File: src/rtl/assignment_info_table_pkg.sv
// Shared CDCL definitions: request opcodes, table FSM states and the width
// helpers used to size VIDs, clause IDs and the trail pointer.
package assignment_info_table_pkg;

  typedef enum logic [1:0] {
    OP_ASSIGN = 2'b00,
    OP_LOOKUP = 2'b01,
    OP_SEEN   = 2'b10,
    OP_POP    = 2'b11
  } ait_op_e;

  typedef enum logic [1:0] {
    ST_IDLE      = 2'b00,
    ST_RESPOND   = 2'b01,
    ST_BACKTRACK = 2'b10
  } ait_state_e;

  function automatic int vid_width(input int literals);
    return (literals > 1) ? $clog2(literals) : 1;
  endfunction

  function automatic int reason_width(input int clauses);
    return (clauses > 1) ? $clog2(clauses) : 1;
  endfunction

  // The trail pointer must reach "depth" itself, hence depth+1 states.
  function automatic int ptr_width(input int depth);
    return $clog2(depth + 1);
  endfunction

endpackage

File: src/rtl/assignment_info_table_trail_stack.sv
// LIFO of assigned VIDs in assignment order; exposes the top and the entry
// below it so a backtrack can decide its last pop without an extra cycle.
module ait_trail_stack #(
  parameter int DEPTH = 16,
  parameter int W     = 4,
  parameter int PW    = 5
) (
  input  logic          clk,
  input  logic          rst,
  input  logic          push,
  input  logic          pop,
  input  logic [W-1:0]  push_vid,
  output logic [W-1:0]  top_vid,
  output logic [W-1:0]  second_vid,
  output logic [PW-1:0] tp,
  output logic          empty,
  output logic          full
);

  logic [W-1:0]  mem [DEPTH];
  logic [PW-1:0] tp_reg;
  logic [PW-1:0] tp_m1;
  logic [PW-1:0] tp_m2;

  assign tp_m1      = tp_reg - PW'(1);
  assign tp_m2      = tp_reg - PW'(2);
  assign empty      = (tp_reg == '0);
  assign full       = (tp_reg == PW'(DEPTH));
  assign tp         = tp_reg;
  assign top_vid    = mem[tp_m1[W-1:0]];
  assign second_vid = mem[tp_m2[W-1:0]];

  always_ff @(posedge clk or posedge rst) begin
    if (rst) begin
      tp_reg <= '0;
    end else if (push && !full) begin
      tp_reg <= tp_reg + PW'(1);
    end else if (pop && !empty) begin
      tp_reg <= tp_m1;
    end
  end

  // Storage is not reset: entries above tp are never observed.
  always_ff @(posedge clk) begin
    if (push && !full) begin
      mem[tp_reg[W-1:0]] <= push_vid;
    end
  end

endmodule

File: src/rtl/assignment_info_table.sv
// Per-variable assignment table for a CDCL solver: assign/lookup/mark-seen/
// trail-pop requests plus a multi-cycle backtrack to a target decision level.
module assignment_info_table
  import assignment_info_table_pkg::*;
#(
  parameter int literals = 16,
  parameter int clauses  = 16,
  localparam int VW = vid_width(literals),
  localparam int CW = reason_width(clauses)
) (
  input  logic          Clk,
  input  logic          Reset,
  input  logic          AIT_enable,
  input  logic [1:0]    AIT_opCode,
  input  logic [VW:0]   AIT_LID,
  input  logic [VW-1:0] Wr_Declevel,
  input  logic [CW-1:0] Wr_Reason,
  input  logic          Bt_en,
  input  logic [VW-1:0] Bt_level,
  input  logic          Clear_seen,
  output logic [VW:0]   AIT_LID_out,
  output logic          AIT_Seen,
  output logic [VW-1:0] AIT_Declevel,
  output logic [CW-1:0] AIT_Reason,
  output logic          AIT_valid,
  output logic          Busy,
  output logic          Trail_empty,
  output logic          Trail_full,
  output logic          Err
);

  localparam int PW = ptr_width(literals);

  ait_state_e state_reg, state_next;
  ait_op_e    op;

  logic [VW-1:0]       bt_level_reg;
  logic [literals-1:0] assigned_reg, assigned_next;
  logic [literals-1:0] seen_reg, seen_next;
  logic                polarity_mem [literals];
  logic [VW-1:0]       declevel_mem [literals];
  logic [CW-1:0]       reason_mem   [literals];

  logic          valid_reg, err_reg, seen_out_reg;
  logic [VW:0]   lid_out_reg;
  logic [VW-1:0] declevel_out_reg;
  logic [CW-1:0] reason_out_reg;

  logic [VW-1:0] vid, resp_vid, top_vid, second_vid, top_lvl, second_lvl;
  logic [PW-1:0] tp;
  logic          empty, full;
  logic          accept, do_assign, do_lookup, do_mark, do_pop;
  logic          bt_pop, bt_last, err_set, valid_next, stk_pop;

  assign op         = ait_op_e'(AIT_opCode);
  assign vid        = AIT_LID[VW-1:0];
  assign top_lvl    = declevel_mem[top_vid];
  assign second_lvl = declevel_mem[second_vid];

  // A simultaneous backtrack request takes the cycle; the request is dropped.
  assign accept    = (state_reg == ST_IDLE) && AIT_enable && !Bt_en;
  assign do_assign = accept && (op == OP_ASSIGN) && !assigned_reg[vid] && !full;
  assign do_lookup = accept && (op == OP_LOOKUP) && assigned_reg[vid];
  assign do_mark   = accept && (op == OP_SEEN);
  assign do_pop    = accept && (op == OP_POP) && !empty;
  assign err_set   = accept && (((op == OP_ASSIGN) && (assigned_reg[vid] || full)) ||
                                ((op == OP_LOOKUP) && !assigned_reg[vid]) ||
                                ((op == OP_POP)    && empty));

  // Backtrack leaves on the same cycle as its final pop by peeking one below.
  assign bt_pop  = (state_reg == ST_BACKTRACK) && !empty && (top_lvl > bt_level_reg);
  assign bt_last = !bt_pop || (tp == PW'(1)) || (second_lvl <= bt_level_reg);

  assign stk_pop    = do_pop || bt_pop;
  assign valid_next = do_lookup || do_pop;
  assign resp_vid   = (op == OP_POP) ? top_vid : vid;

  ait_trail_stack #(
    .DEPTH (literals),
    .W     (VW),
    .PW    (PW)
  ) u_trail (
    .clk        (Clk),
    .rst        (Reset),
    .push       (do_assign),
    .pop        (stk_pop),
    .push_vid   (vid),
    .top_vid    (top_vid),
    .second_vid (second_vid),
    .tp         (tp),
    .empty      (empty),
    .full       (full)
  );

  always_comb begin
    state_next = state_reg;
    case (state_reg)
      ST_IDLE: begin
        if (Bt_en) begin
          state_next = ST_BACKTRACK;
        end else if (AIT_enable && ((op == OP_LOOKUP) || (op == OP_POP))) begin
          state_next = ST_RESPOND;
        end
      end
      ST_RESPOND:   state_next = ST_IDLE;
      ST_BACKTRACK: if (bt_last) state_next = ST_IDLE;
      default:      state_next = ST_IDLE;
    endcase
  end

  // Set-seen is applied after the global clear so it wins for its VID.
  always_comb begin
    assigned_next = assigned_reg;
    seen_next     = seen_reg;
    if (do_assign) begin
      assigned_next[vid] = 1'b1;
      seen_next[vid]     = 1'b0;
    end
    if (do_pop) begin
      assigned_next[top_vid] = 1'b0;
    end
    if (Clear_seen) begin
      seen_next = '0;
    end
    if (bt_pop) begin
      assigned_next[top_vid] = 1'b0;
      seen_next[top_vid]     = 1'b0;
    end
    if (do_mark) begin
      seen_next[vid] = 1'b1;
    end
  end

  always_ff @(posedge Clk or posedge Reset) begin
    if (Reset) begin
      state_reg    <= ST_IDLE;
      bt_level_reg <= '0;
      assigned_reg <= '0;
      seen_reg     <= '0;
      err_reg      <= 1'b0;
    end else begin
      state_reg    <= state_next;
      assigned_reg <= assigned_next;
      seen_reg     <= seen_next;
      err_reg      <= err_reg | err_set;
      if ((state_reg == ST_IDLE) && Bt_en) begin
        bt_level_reg <= Bt_level;
      end
    end
  end

  always_ff @(posedge Clk) begin
    if (do_assign) begin
      polarity_mem[vid] <= AIT_LID[VW];
      declevel_mem[vid] <= Wr_Declevel;
      reason_mem[vid]   <= Wr_Reason;
    end
  end

  // Response fields only move on a valid response and hold otherwise.
  always_ff @(posedge Clk or posedge Reset) begin
    if (Reset) begin
      valid_reg        <= 1'b0;
      lid_out_reg      <= '0;
      seen_out_reg     <= 1'b0;
      declevel_out_reg <= '0;
      reason_out_reg   <= '0;
    end else begin
      valid_reg <= valid_next;
      if (valid_next) begin
        lid_out_reg      <= {polarity_mem[resp_vid], resp_vid};
        seen_out_reg     <= seen_reg[resp_vid];
        declevel_out_reg <= declevel_mem[resp_vid];
        reason_out_reg   <= reason_mem[resp_vid];
      end
    end
  end

  assign AIT_valid    = valid_reg;
  assign AIT_LID_out  = lid_out_reg;
  assign AIT_Seen     = seen_out_reg;
  assign AIT_Declevel = declevel_out_reg;
  assign AIT_Reason   = reason_out_reg;
  assign Busy         = (state_reg != ST_IDLE);
  assign Trail_empty  = empty;
  assign Trail_full   = full;
  assign Err          = err_reg;

endmodule

File: config.mk
export PLATFORM = ihp-sg13g2
export DESIGN_NAME = assignment_info_table
export DESIGN_NICKNAME = d
export VERILOG_FILES = /design/src/rtl/assignment_info_table_pkg.sv /design/src/rtl/assignment_info_table_trail_stack.sv /design/src/rtl/assignment_info_table.sv
export SDC_FILE = /design/constraint.sdc
export NUM_CORES = 1
export LEC_CHECK = 0
export ABC_AREA = 1
export ABC_CLOCK_PERIOD_IN_PS = 4500
export BUFFER_PORTS_ARGS = -buffer_cell sg13g2_buf_4
export CORE_ASPECT_RATIO = 1.4
export CORE_UTILIZATION = 67
export DETAILED_ROUTE_END_ITERATION = 7
export PLACE_DENSITY = 0.88
export SKIP_LAST_GASP = 1
export SYNTH_ARGS = -nofsm -noshare
export SYNTH_HDL_FRONTEND = slang
export SYNTH_HIERARCHICAL = 1
export SYNTH_SLANG_ARGS = --single-unit
File: constraint.sdc
create_clock -name Clk -period 4.5 [get_ports Clk]
set_input_delay 0.45 -clock Clk [delete_from_list [all_inputs] [get_ports Clk]]
set_output_delay 0.45 -clock Clk [all_outputs]
set_load 0.05 [all_outputs]
== Word-level counts from Yosys, hierarchy flattened ==
Memories as Yosys holds them, arrays and structs flattened. A register that Yosys moved wholly into a read port is not among the register bits.
Cells that the tools add are included.
Storage, ports and cells
  input bits: 24
  output and inout bits: 19
  memories kept: 4
  logic and storage cells: 107
  RAM bits: 208
  flip-flop bits (word level): 51
  latch bits: 0
  bits in read-only memories: 0
Memories
  declevel_mem: words 16, width 4, read ports 3, clocked after Yosys merged registers in 1, write ports 1, line assignment_info_table.sv:41  | logic [VW-1:0] declevel_mem [literals];
  reason_mem: words 16, width 4, read ports 1, clocked after Yosys merged registers in 1, write ports 1, line assignment_info_table.sv:42  | logic [CW-1:0] reason_mem [literals];
  u_trail.mem: words 16, width 4, read ports 2, clocked after Yosys merged registers in 0, write ports 1, line assignment_info_table_trail_stack.sv:20  | logic [W-1:0] mem [DEPTH];
  polarity_mem: words 16, width 1, read ports 1, clocked after Yosys merged registers in 1, write ports 1, line assignment_info_table.sv:40  | logic polarity_mem [literals];
Cells by class
  divide/modulo/power cells: 0
  shifts and indexed selects: 0
  bitwise logic cells: 9
  magnitude comparators: 7
  add/sub/neg operators: 3
  $mul: 0
  equal/unequal tests: 8
  multiplexer cells: 26
  reduce and logical (&&, ||, !) cells: 41
Operator list (count)
  16-bit two-way mux: 7
  16-bit bitwise AND: 4
  16-bit NOT: 2
  16-bit OR: 2
  1-bit logical AND: 22
  4-bit by 5-bit less-than comparator with 1-bit output (second input constant): 3
  5-bit two-way mux: 2
  1-bit binary-select mux with 4-bit select: 2
  1-bit demux with 4-bit select: 2
  4-bit by 1-bit greater-or-equal comparator with 1-bit output (second input constant): 2
  1-bit logical OR: 8
  1-bit two-way mux: 8
  2-bit == test (second input constant): 3
  2-bit two-way mux: 3
  5-bit by 1-bit adder with 5-bit output (second input constant): 1
  5-bit by 1-bit == test with 1-bit output (second input constant): 1
  5-bit == test (second input constant): 1
  1-bit zero test: 5
  5-bit zero test: 1
  5-bit by 1-bit subtractor with 5-bit output (second input constant): 1
  4-bit > comparator: 1
  4-bit <= comparator: 1
  2-bit zero test: 2
  4-bit two-way mux: 1
  8 further kinds: 9

== Depth between registers and ports, before layout ==
Gate-level depths: netlist of run 1.
  depth in word-level cells: 12
  mapped depth: 29
  gate-level depth less buffers: 24

== Hierarchy ==
Netlist of run 1, hierarchy kept.
By module, submodules not included
  assignment_info_table: sequential area each 9699.8 um^2, area an instance 20592.9 um^2, cells an instance 1510, times used 1
  ait_trail_stack: sequential area each 3380.2 um^2, area an instance 6660.9 um^2, cells an instance 447, times used 1

== Worst setup path after synthesis of run 1 ==
Ideal clock, no wire load.
  kind: reg2reg
  from: register u_trail.tp_reg[1] (netlist: u_trail/tp[1])
  to: register u_trail.tp_reg[4] (netlist: u_trail/tp[4])
  path buffers: 5
  slack: 2.049 ns
  clock period less this slack: 2.451 ns
  arrival time: 2.333 ns
  stages on the path, launching flop included: 28
  required time: 4.382 ns
  setup time: 0.118 ns
  path through: dfrbpq_1 > nor2_2 > buf_4 > xnor2_1 > inv_1 > nand3_1 > nand3_1 > nand2_1 > buf_8 > nor2_2 > buf_8 > nand2_1 > o21ai_1 > nor2_1 > nor2_1 > nor2_1 > nand3_1 > nand2_1 > nand3_1 > buf_4 > nand2_2 > nand2_2 > buf_8 > o21ai_1 > nand2_1 > nand2_1 > nand2_1 > nand2_1
On the way
  longest elaborated chain between the ends: 8
  elaborated cells on any way between the ends: 19
  classes of those cells: add/sub: 2; order compare: 1; eq/ne: 1; mux: 2; reduce/logical: 11; memory: 2
Ends and longest elaborated chain
  start, declared: line assignment_info_table_trail_stack.sv:21  | logic [PW-1:0] tp_reg;
  start signal, assigned: line assignment_info_table_trail_stack.sv:37  | tp_reg <= tp_reg + PW'(1);
  start signal, assigned: line assignment_info_table_trail_stack.sv:39  | tp_reg <= tp_m1;
  5-bit by 1-bit subtractor with 5-bit output: line assignment_info_table_trail_stack.sv:25  | assign tp_m1 = tp_reg - PW'(1);
  memory 16 x 4 bit
  net top_vid[1]: line assignment_info_table.sv:49  | logic [VW-1:0] vid, resp_vid, top_vid, second_vid, top_lvl, second_lvl;
  memory 16 x 4 bit
  4-bit > comparator: line assignment_info_table.sv:71  | assign bt_pop = (state_reg == ST_BACKTRACK) && !empty && (top_lvl > bt_level_reg);
  1-bit logical AND: line assignment_info_table.sv:71
  1-bit logical OR: line assignment_info_table.sv:74  | assign stk_pop = do_pop || bt_pop;
  net stk_pop: line assignment_info_table.sv:53  | logic bt_pop, bt_last, err_set, valid_next, stk_pop;
  1-bit logical AND: line assignment_info_table_trail_stack.sv:38  | end else if (pop && !empty) begin
  2-bit nonzero test (no source line)
The timed path passes the listed nets, and every way through them passes these cells. The select of a mux whose other input is x is not followed.
A chain may end at the register's enable or synchronous reset.

== Final worst setup path of run 1 ==
  from: register u_trail.tp_reg[1] (netlist: u_trail/tp[1])
  to: register u_trail.tp_reg[4] (netlist: u_trail/tp[4])
On the way
  longest elaborated chain between the ends: 8
  elaborated cells on any way between the ends: 19
  classes of those cells: add/sub: 2; order compare: 1; eq/ne: 1; mux: 2; reduce/logical: 11; memory: 2
Ends and longest elaborated chain (line)
  5-bit by 1-bit subtractor with 5-bit output: assignment_info_table_trail_stack.sv:25
  memory 16 x 4 bit
  net top_vid[0]: assignment_info_table.sv:49
  memory 16 x 4 bit
  4-bit > comparator: assignment_info_table.sv:71
  1-bit logical AND: assignment_info_table.sv:71
  1-bit logical OR: assignment_info_table.sv:74
  1-bit logical AND: assignment_info_table_trail_stack.sv:38
  2-bit nonzero test (no source line)
The timed path passes the listed nets, and every way through them passes these cells. The select of a mux whose other input is x is not followed.

==> results of run 1 <==
-- cells by family (layout without fill, tap and decap cells) --
kind of cell              count (synthesis)  count (layout)  share of synthesized area [%]
AOI/OAI and AO/OA                       457             457                           15.9
xor gates and xnor gates                  7               7                          0.373
buffers and inverters                   271             397                           7.40
DFF                                     267             267                           48.0
muxes                                     1               1                         0.0666
other                                     2             208                         0.0533
and+or+nand+nor                         952             952                           28.3
-- power by group through the flow --
| stage | registers [mW] | logic, mW | clock network (mW) |
|---|---|---|---|
| final | 4.17 | 3.60 | 2.18 |
| after detailed placement | 4.19 | 3.46 | 0 |
| after global placement | 4.17 | 3.35 | 0 |
| after global routing | 4.21 | 3.92 | 2.27 |
| after CTS | 4.17 | 3.49 | 2.18 |
| after floorplan | 4.17 | 2.59 | 0 |
-- metrics by stage --
stage	area, µm²	hold slack (ns)	utilization (%)	power [mW]	worst slack (ns)
floorplan	28800	0.278	-	6.76	2.05
global placement	29300	0.290	73.6	7.53	1.35
detailed placement	29300	0.291	73.6	7.65	1.18
CTS	31400	0.297	78.8	9.84	1.15
global route	31400	0.290	78.8	10.4	0.783
finish	31400	0.299	78.8	9.96	1.03
-- final timing paths --
kind / startpoint / to / slack, ns / cells after the start
min: reason_mem[9][2]$_DFFE_PP_ / reason_mem[9][2]$_DFFE_PP_ / 0.30 / 2
min reg2reg: reason_mem[9][2]$_DFFE_PP_ / reason_mem[9][2]$_DFFE_PP_ / 0.30 / 2
max in group asynchronous: Reset / AIT_LID_out[0]$_DFFE_PP0P_ / 2.98 / 6
min in group asynchronous: Reset / u_trail/tp[3]$_DFFE_PP0P_ / 0.46 / 2
max: u_trail/tp[1]$_DFFE_PP0P_ / u_trail/tp[4]$_DFFE_PP0P_ / 1.03 / 27
max reg2reg: u_trail/tp[1]$_DFFE_PP0P_ / u_trail/tp[4]$_DFFE_PP0P_ / 1.03 / 27
-- per-layer routing --
| layer | wire length [µm] | GRT usage [%] |
|---|---|---|
| Metal2 | 31200 | 40.5 |
| Metal4 | 9960 | 3.46 |
| Metal3 | 22100 | 18.1 |
| Metal5 | 80 | 0 |
-- placed cells by master, fill, tap and decap left out --
master,count
nor3_2,10
inv_2,4
a21o_1,1
buf_8,9
buf_16,41
and2_1,4
a221oi_1,3
and3_1,1
inv_1,137
nor2_2,14
xnor2_1,7
a22oi_1,57
buf_4,42
buf_1,161
inv_4,3
nand3b_1,1
nor2_1,251
nand2_1,353
nor4_2,1
dfrbpq_1,267
a21oi_2,10
o21ai_1,175
nor3_1,12
a21oi_1,211
nand2b_1,77
nand4_1,5
nand2_2,18
nor4_1,1
mux2_1,1
tiehi,208
nand3_1,202
nor2b_1,2
-- tightest hold or removal path, stage by stage, from the launching register on --
cell	delay [ns]
dfrbpq_1	0.16
inv_1	0.04
o21ai_1	0.06
-- area by class of cell --
| type | instances | area, µm² |
|---|---|---|
| clock buffer | 50 | 2070 |
| fill | 1676 | 8430 |
| inverter | 144 | 807 |
| multi-input combinational | 1417 | 12100 |
| sequential | 267 | 13100 |
| tie | 208 | 1510 |
| timing repair buffer | 203 | 1780 |
==> results_dict.tcl, run 1 <==
set metrics [dict create \
    status "finished, final reports clean" \
    p_comb_share_pct 36.2 \
    post-cts-setup-buffer-count 0 \
    synth.most_common_cell "nand2_1" \
    cts.sinks 267 \
    cts_buffers 43 \
    worstSetupPathType "flop to flop" \
    setup_violations 0 \
    critPathMaxStageDelay_ns 0.25 \
    path_clk_slew_ns 0.02 \
    p_seq_share_pct 41.9 \
    grtUsageTotal_pct 14.9 \
    synth_top_flop_cell "dfrbpq_1" \
    place.gp.congestion 0.571 \
    dr_total_vias 15100 \
    syn_area_per_cell_um2 13.9 \
    synth_cells 1957 \
    dpl.cell_count 2239 \
    core-area_um2 39800 \
    cts_root_buf "buf_8" \
    firstDrtPassIters 5 \
    die_w_um 205 \
    yosysSeqAreaShare_pct 48.0 \
    rsz0062_at_grt "false" \
    worstMarginPinSlew_ns 0.738 \
    post_drt_wl_per_cell_um 27.7 \
    antenna_found_initial 0 \
    nWellTaps 0 \
    switching_share_pct 35.1 \
    cts_hold_buf 0 \
    setup.worst_path.start_class "flop" \
    leakage_nw 724 \
    dp_hpwl_mm 50.0 \
    synth_top_area_share_pct 48.0 \
    synthTopCellsByCount "353 x nand2_1, 267 x dfrbpq_1, 251 x nor2_1" \
    grt_pass1_wl_mm 97.1 \
    cts_tree "done" \
    ant_nets 0 \
    critical-path-top-delay-family "simple AND/OR/NAND/NOR gates" \
    fin_tns_setup_ns 0 \
    p_int_mw 6.46 \
    ys_top_cells_by_area "dfrbpq_1 48%, nand2_1 9.4%, a21oi_1 7.0%" \
    cts_max_level 3 \
    post-route-period-util_pct 77.0 \
    path_buf_inv 7 \
    wl_mm 63.3 \
    cp_max_fo 8 \
    p_switching_mw 3.49 \
    yosysTopAreaCell "dfrbpq_1" \
    portBuffers 42 \
    ctsLongestPathBuffers 3 \
    hp-class "flop to flop" \
    initial_core_util_pct 68.4 \
    drv_slew 0 \
    fin_skew_ns 0.0131 \
    die-area_um2 56200 \
    cap_violations 0 \
    cp-end-kind "flop" \
    drc_errors 0 \
    period_needed_ns 3.47 \
    fin_nets 2308 \
    instances_no_fill 2289 \
    synth_cell_types 32 \
    worst_path_most_repeated_cell "nand2_1" \
    grt_max_degree 9 \
    diodes 0 \
    clock_power_share_pct 21.9 \
    clk_latency_ns 0.31 \
    max_clock_freq_mhz 288 \
    cts.repair.resized 0 \
    first_global_vias 13700 \
    worstPathArrival_ns 3.65 \
    slew_headroom_pct 70.6 \
    areaGrowthSynthToFinish_pct 15.2 \
    ys_seq_elements 267 \
    drv_fanout 0 \
    die_h_um 274 \
    ioPinCount 43 \
    p_per_area_nw_per_um2 317 \
    crit_required_ns 4.69 \
    gr-total-overflow 0 \
    via_per_inst 6.59 \
    rows 62 \
    max-vdd-ir-drop_mv 7.66 \
    drt_iter0_drc 1592 \
    syn_area_um2 27300 \
    finalHoldViolCount 0 \
    ys_warn_count 6 \
    worst_path_max_delay_cell "dfrbpq_1" \
    final_layout_size_suffix_gt1_share_pct 6.64 \
]
Note: power is estimated with default switching activity, not from simulation.
==> run 2: changes to the inputs <==
--- a/config.mk
+++ b/config.mk
@@ -6,12 +6,12 @@
 export NUM_CORES = 1
 export LEC_CHECK = 0
 export ABC_AREA = 1
-export ABC_CLOCK_PERIOD_IN_PS = 4500
+export ABC_CLOCK_PERIOD_IN_PS = 3000
 export BUFFER_PORTS_ARGS = -buffer_cell sg13g2_buf_4
 export CORE_ASPECT_RATIO = 1.4
-export CORE_UTILIZATION = 67
+export CORE_UTILIZATION = 56
 export DETAILED_ROUTE_END_ITERATION = 7
-export PLACE_DENSITY = 0.88
+export PLACE_DENSITY = 0.78
 export SKIP_LAST_GASP = 1
 export SYNTH_ARGS = -nofsm -noshare
 export SYNTH_HDL_FRONTEND = slang
==> constraint.sdc (replaced) <==
create_clock -name Clk -period 3 [get_ports Clk]
set_input_delay 0.3 -clock Clk [delete_from_list [all_inputs] [get_ports Clk]]
set_output_delay 0.3 -clock Clk [all_outputs]
set_load 0.05 [all_outputs]
==> run 2 against run 1 <==
Net effect: maximum frequency grew 25%; clock skew fell by 0.0040 ns; non-clock buffer count is 48 higher; sequential power up 50%; hold slack lost 0.15 ns; via count about the same; utilization down 12 points; first-iteration DRC count shrank 7.0%; critical path depth is 4 lower; global-route usage shrank 1.7 points; total power rose by 53%; sequential cell count unchanged; highest routed layer unchanged.
==> results_dict.tcl, run 2 (synthesized netlist as in run 1, its figures left out) <==
set metrics [dict create \
    power_mw 15.2 \
    dp_slack_ns 0.0907 \
    fin_skew_ns 0.00917 \
    status "finished, final reports clean" \
    grt_max_degree 9 \
    cts.sinks 267 \
    setup.worst_path.start_class "flop" \
    nWellTaps 0 \
    place.gp.congestion 0.559 \
    p_per_area_nw_per_um2 478 \
    hp-class "input port to flop" \
    fin_nets 2356 \
    die_h_um 296 \
    cts_root_buf "buf_8" \
    rsz0062_at_grt "false" \
    instances_no_fill 2337 \
    ioPinCount 43 \
    diodes 0 \
    clk_latency_ns 0.32 \
    worstSetupPathType "flop to flop" \
    worst-r2r-setup-slack_ns 0.23 \
    wl_metal2_mm 32.5 \
    finalHoldViolCount 0 \
    cts_tree "done" \
    dr_total_vias 15100 \
    cts_hold_buf 0 \
    cts_max_level 3 \
    drt_iter0_drc 1480 \
    initial_core_util_pct 57.1 \
    rows 68 \
    drv_fanout 0 \
    wl_mm 65.4 \
    post_drt_wl_per_cell_um 28.0 \
    fin_tns_setup_ns 0 \
    grt_pass1_wl_mm 99.3 \
    slew_headroom_pct 76.6 \
    path_clk_slew_ns 0.03 \
    first_global_vias 14000 \
    portBuffers 42 \
    cp-end-kind "flop" \
    ctsLongestPathBuffers 3 \
    grtUsageTotal_pct 13.1 \
    setup_violations 0 \
    crit_required_ns 3.19 \
    core-area_um2 47700 \
    dp_hpwl_mm 51.3 \
    drv_slew 0 \
    max_clock_freq_mhz 361 \
    firstDrtPassIters 5 \
    wl_metal3_mm 23.7 \
    drc_errors 0 \
    max-vdd-ir-drop_mv 53.2 \
    die_w_um 221 \
    cap_violations 0 \
    final_layout_size_suffix_gt1_share_pct 7.62 \
    final_cell_mix "348 x nand2_1, 267 x dfrbpq_1, 249 x nor2_1" \
    highest_layer "Metal5" \
    worstPathArrival_ns 2.96 \
    fin_ws_ns 0.230 \
    die-area_um2 65600 \
    dpl.cell_count 2283 \
    areaGrowthSynthToFinish_pct 16.7 \
    layout_commonest_cell "nand2_1" \
    leakage_nw 1150 \
    n_fill_cell 2461 \
    wl_metal4_mm 9.10 \
    period_needed_ns 2.77 \
    cp_max_fo 8 \
    via_per_inst 6.46 \
    post-route-period-util_pct 92.3 \
    cts_buffers 43 \
    gr-total-overflow 0 \
    worstMarginPinSlew_ns 0.588 \
    antenna_found_initial 0 \
    ant_nets 0 \
]
-- run 2: cell types whose count changed in the layout (fill, tap and decap cells not counted), sizes merged --
cell,before,now
buf,253,301
-- run 2: per-stage QoR --
step,utilization (%),hold slack (ns),instance area (µm²)
finish,66.6,0.146,31800
global route,66.6,0.121,31800
CTS,66.5,0.125,31700
detailed placement,62.1,0.291,29700
global placement,62.1,0.290,29700
floorplan,-,0.278,28800
-- run 2: cell type report --
type                       count  area, µm²  share of cell area (%)
sequential                   267      13100                    41.1
multi-input combinational   1417      12200                    38.3
timing repair buffer         251       2170                    6.81
clock buffer                  50       2070                    6.51
tie                          208       1510                    4.75
inverter                     144        807                    2.54
-- run 2: layer usage --
metal | vias to the layer above | track usage (%)
Metal1 | 7232 | -
Metal2 | 6860 | 34.3
Metal3 | 985 | 17.0
Metal4 | 14 | 3.12
Metal5 | - | 0
-- run 2: timing repair --
item | CTS | global route
setup buffers | 0 | 4
endpoints found under the setup margin | 0 | 39
resized for setup | 0 | 14
-- run 2: critical path, cell delays in order (launching register included) --
cell and delay, ns:
dfrbpq_1 0.24, nor2_2 0.15, xnor2_1 0.13, buf_1 0.21, nand4_1 0.14, nand3_1 0.07
nand2_2 0.12, inv_4 0.05, nor2_2 0.07, buf_1 0.16, nand2_1 0.06, o21ai_1 0.06
nor2_1 0.07, nor2b_1 0.04, nor2_1 0.08, a21oi_1 0.08, nor2_1 0.08, nand3_1 0.20
nand2_2 0.09, nand2_2 0.11, o21ai_1 0.13, nor2_1 0.11, a22oi_1 0.12, nand2_1 0.08
-- run 2: final timing paths --
kind / start / end / cells after the start
hold reg to reg: AIT_Declevel[1]$_DFFE_PP0P_ / AIT_Declevel[1]$_DFFE_PP0P_ / 2
min in group asynchronous: Reset / u_trail/tp[2]$_DFFE_PP0P_ / 2
setup reg to reg: u_trail/tp[1]$_DFFE_PP0P_ / u_trail/tp[3]$_DFFE_PP0P_ / 23
hold / removal: AIT_enable / state_reg[0]$_DFFE_PP0P_ / 3
max in group asynchronous: Reset / AIT_Declevel[0]$_DFFE_PP0P_ / 4
setup / recovery: u_trail/tp[1]$_DFFE_PP0P_ / u_trail/tp[3]$_DFFE_PP0P_ / 23
-- run 2: power breakdown --
part	switching, mW	internal (mW)
registers	0.433	5.83
logic	3.82	1.80
clock network	1.11	2.20
total	5.37	9.83
==> run 3: changes to the inputs <==
--- a/config.mk
+++ b/config.mk
@@ -5,7 +5,6 @@
 export SDC_FILE = /design/constraint.sdc
 export NUM_CORES = 1
 export LEC_CHECK = 0
-export ABC_AREA = 1
 export ABC_CLOCK_PERIOD_IN_PS = 3000
 export BUFFER_PORTS_ARGS = -buffer_cell sg13g2_buf_4
 export CORE_ASPECT_RATIO = 1.4
==> run 3 against run 2 <==
Net effect: highest routed layer unchanged; count of clock-buffer cells in the layout did not move; global-route usage fell by 2.1 points; sequential share of layout area rose by 1.1 points; sequential power fell by 11%; cell count fell by 37%.
==> results_dict.tcl, run 3 <==
set metrics [dict create \
    drv_slew 0 \
    clock_power_share_pct 26.5 \
    p_seq_share_pct 44.9 \
    slew_headroom_pct 76.9 \
    via_per_inst 6.92 \
    syn_area_per_cell_um2 23.4 \
    cp_max_fo 8 \
    crit_required_ns 3.18 \
    cts_buffers 43 \
    cts_hold_buf 0 \
    nWellTaps 0 \
    fin_tns_setup_ns 0 \
    final_cell_mix "267 x dfrbpq_1, 249 x mux2_1, 208 x tiehi" \
    areaGrowthSynthToFinish_pct 15.6 \
    p_int_mw 9.56 \
    drt_iter0_drc 746 \
    period_needed_ns 2.84 \
    grtUsageTotal_pct 11.1 \
    ioPinCount 43 \
    core-area_um2 47400 \
    finalHoldViolCount 0 \
    syn_area_um2 26800 \
    ctsLongestPathBuffers 3 \
    wl_mm 53.5 \
    drv_fanout 0 \
    ant_nets 0 \
    final_layout_size_suffix_gt1_share_pct 11.1 \
    fin_skew_ns 0.00951 \
    yosysSeqAreaShare_pct 48.9 \
    synth_compound_area_share_pct 4.48 \
    drc_errors 0 \
    cp-end-kind "flop" \
    synth_top_flop_cell "dfrbpq_1" \
    portBuffers 42 \
    post-route-period-util_pct 94.5 \
    synth-simple-area-share_pct 9.01 \
    switching_share_pct 22.6 \
    synth.most_common_cell "dfrbpq_1" \
    dp_hpwl_mm 40.4 \
    cts_max_level 3 \
    hp-class "input port to flop" \
    synthTopCellsByCount "267 x dfrbpq_1, 249 x mux2_1, 103 x mux4_1" \
    rows 68 \
    synth_cell_types 38 \
    leakage_nw 1240 \
    post_drt_wl_per_cell_um 36.2 \
    synthXorXnorAreaFrac_pct 0.380 \
    setup.worst_path.start_class "flop" \
    worstPathArrival_ns 3.02 \
    layout.area.seq_um2 13100 \
    layout_commonest_cell "dfrbpq_1" \
    n_fill_cell 2112 \
    synth_top_area_share_pct 48.9 \
    gr-total-overflow 0 \
    cts_tree "done" \
    p_comb_share_pct 28.6 \
    yosysTopAreaCell "dfrbpq_1" \
    die-area_um2 64500 \
    worstSetupPathType "flop to flop" \
    path_clk_slew_ns 0.03 \
    setup_violations 0 \
    place.gp.congestion 0.497 \
    die_w_um 220 \
    grt_pass1_wl_mm 80.7 \
    grt_max_degree 9 \
    p_per_area_nw_per_um2 399 \
    firstDrtPassIters 5 \
    synth_comb_area_leader "multiplexers" \
    multiInputGateArea_um2 12200 \
    dr_total_vias 10200 \
    synth_cells 1146 \
    p_switching_mw 2.80 \
    first_global_vias 10400 \
    die_h_um 294 \
    worstMarginPinSlew_ns 0.579 \
    fin_nets 1496 \
    diodes 0 \
    ys_seq_elements 267 \
    max-vdd-ir-drop_mv 4.24 \
    initial_core_util_pct 56.5 \
    max_clock_freq_mhz 353 \
    cap_violations 0 \
    yosys-mux-area-fraction_pct 31.5 \
    timing.hold.ws_ns 0.178 \
    ys_top_cells_by_area "dfrbpq_1 49%, mux2_1 17%, mux4_1 15%" \
    cts.sinks 267 \
    cts_root_buf "buf_8" \
    clk_latency_ns 0.31 \
    status "finished, final reports clean" \
    rsz0062_at_grt "false" \
    ys_warn_count 6 \
    antenna_found_initial 0 \
]
==> run 3: changes by cell type after synthesis, moves of 32 or more <==
| cell | delta |
|---|---|
| nand3_1 | -184 |
| mux4_1 | +103 |
| mux2_1 | +248 |
| nand2_1 | -318 |
| a22oi_1 | -40 |
| nand2b_1 | -54 |
| o21ai_1 | -158 |
| buf_2 | -32 |
| inv_1 | -99 |
| a21oi_1 | -173 |
| nor2_1 | -206 |
==> run 3: worst paths after layout <==
kind,endpoint,cells past startpoint,slack [ns],from
max in group asynchronous,AIT_Declevel[2]$_DFFE_PP0P_,4,2.03,Reset
max,seen_reg[10]$_DFF_PP0_,16,0.16,u_trail/tp[1]$_DFFE_PP0P_
min,declevel_mem[7][1]$_DFFE_PP_,3,0.18,Wr_Declevel[1]
min in group asynchronous,u_trail/tp[0]$_DFFE_PP0P_,2,0.32,Reset
min reg2reg,Err$_DFF_PP0_,1,0.29,Err$_DFF_PP0_
max reg2reg,seen_reg[10]$_DFF_PP0_,16,0.16,u_trail/tp[1]$_DFFE_PP0P_
==> run 3: cells by family after synthesis <==
| logic type | after synthesis |
|---|---|
| compound gates | 110 |
| other cells | 2 |
| simple gates | 254 |
| buf+inv | 154 |
| xor+xnor | 7 |
| flops | 267 |
| mux | 352 |
==> run 3: power by group through the flow <==
stage               logic [mW]  clock network (mW)  registers, mW
finish                    3.54                3.27           5.55
global route              3.70                3.40           5.58
CTS                       3.49                3.28           5.54
detailed placement        3.48                   0           5.58
global placement          3.43                   0           5.57
floorplan                 3.00                   0           5.55
==> run 3: final cells by class <==
type                    count  share of cell area, %
flip-flops and latches    267                   42.3
repair buffers            189                   6.14
clock buffers              50                   6.69
multi-input cells         723                   39.3
inverters                  40                  0.727
tie cells                 208                   4.88
==> run 3: routing by layer <==
metal   GRT usage, %  wire length, µm
Metal3          15.1            20500
Metal2          29.5            29000
Metal4          1.38             3950
Metal5             0               78
==> run 3: repair_timing <==
item,CTS,global route
setup endpoints to repair,0,17
setup buffers,0,3
resized for setup,0,2
==> run 3: critical path, stage by stage (launching register included) <==
cell,delay [ns]
dfrbpq_1,0.28
buf_2,0.18
mux2_1,0.18
nand3_1,0.05
nand4_1,0.14
o21ai_1,0.12
nand3_1,0.13
buf_2,0.17
mux4_1,0.24
mux2_1,0.12
nor3_1,0.05
nor4_1,0.19
o21ai_1,0.12
buf_1,0.15
nor4_1,0.37
nor4_1,0.10
a21o_1,0.13
==> run 3: metrics by stage <==
step / power (mW) / cell area [µm²] / worst slack, ns / utilization [%] / cells
floorplan: 8.55 / 28300 / 0.459 / - / 1352
global placement: 9.00 / 28900 / 0.188 / 60.9 / 1424
detailed placement: 9.06 / 28900 / 0.105 / 60.9 / 1424
CTS: 12.3 / 30900 / 0.0700 / 65.3 / 1474
global route: 12.7 / 31000 / 0.00735 / 65.3 / 1477
finish: 12.4 / 31000 / 0.165 / 65.3 / 1477
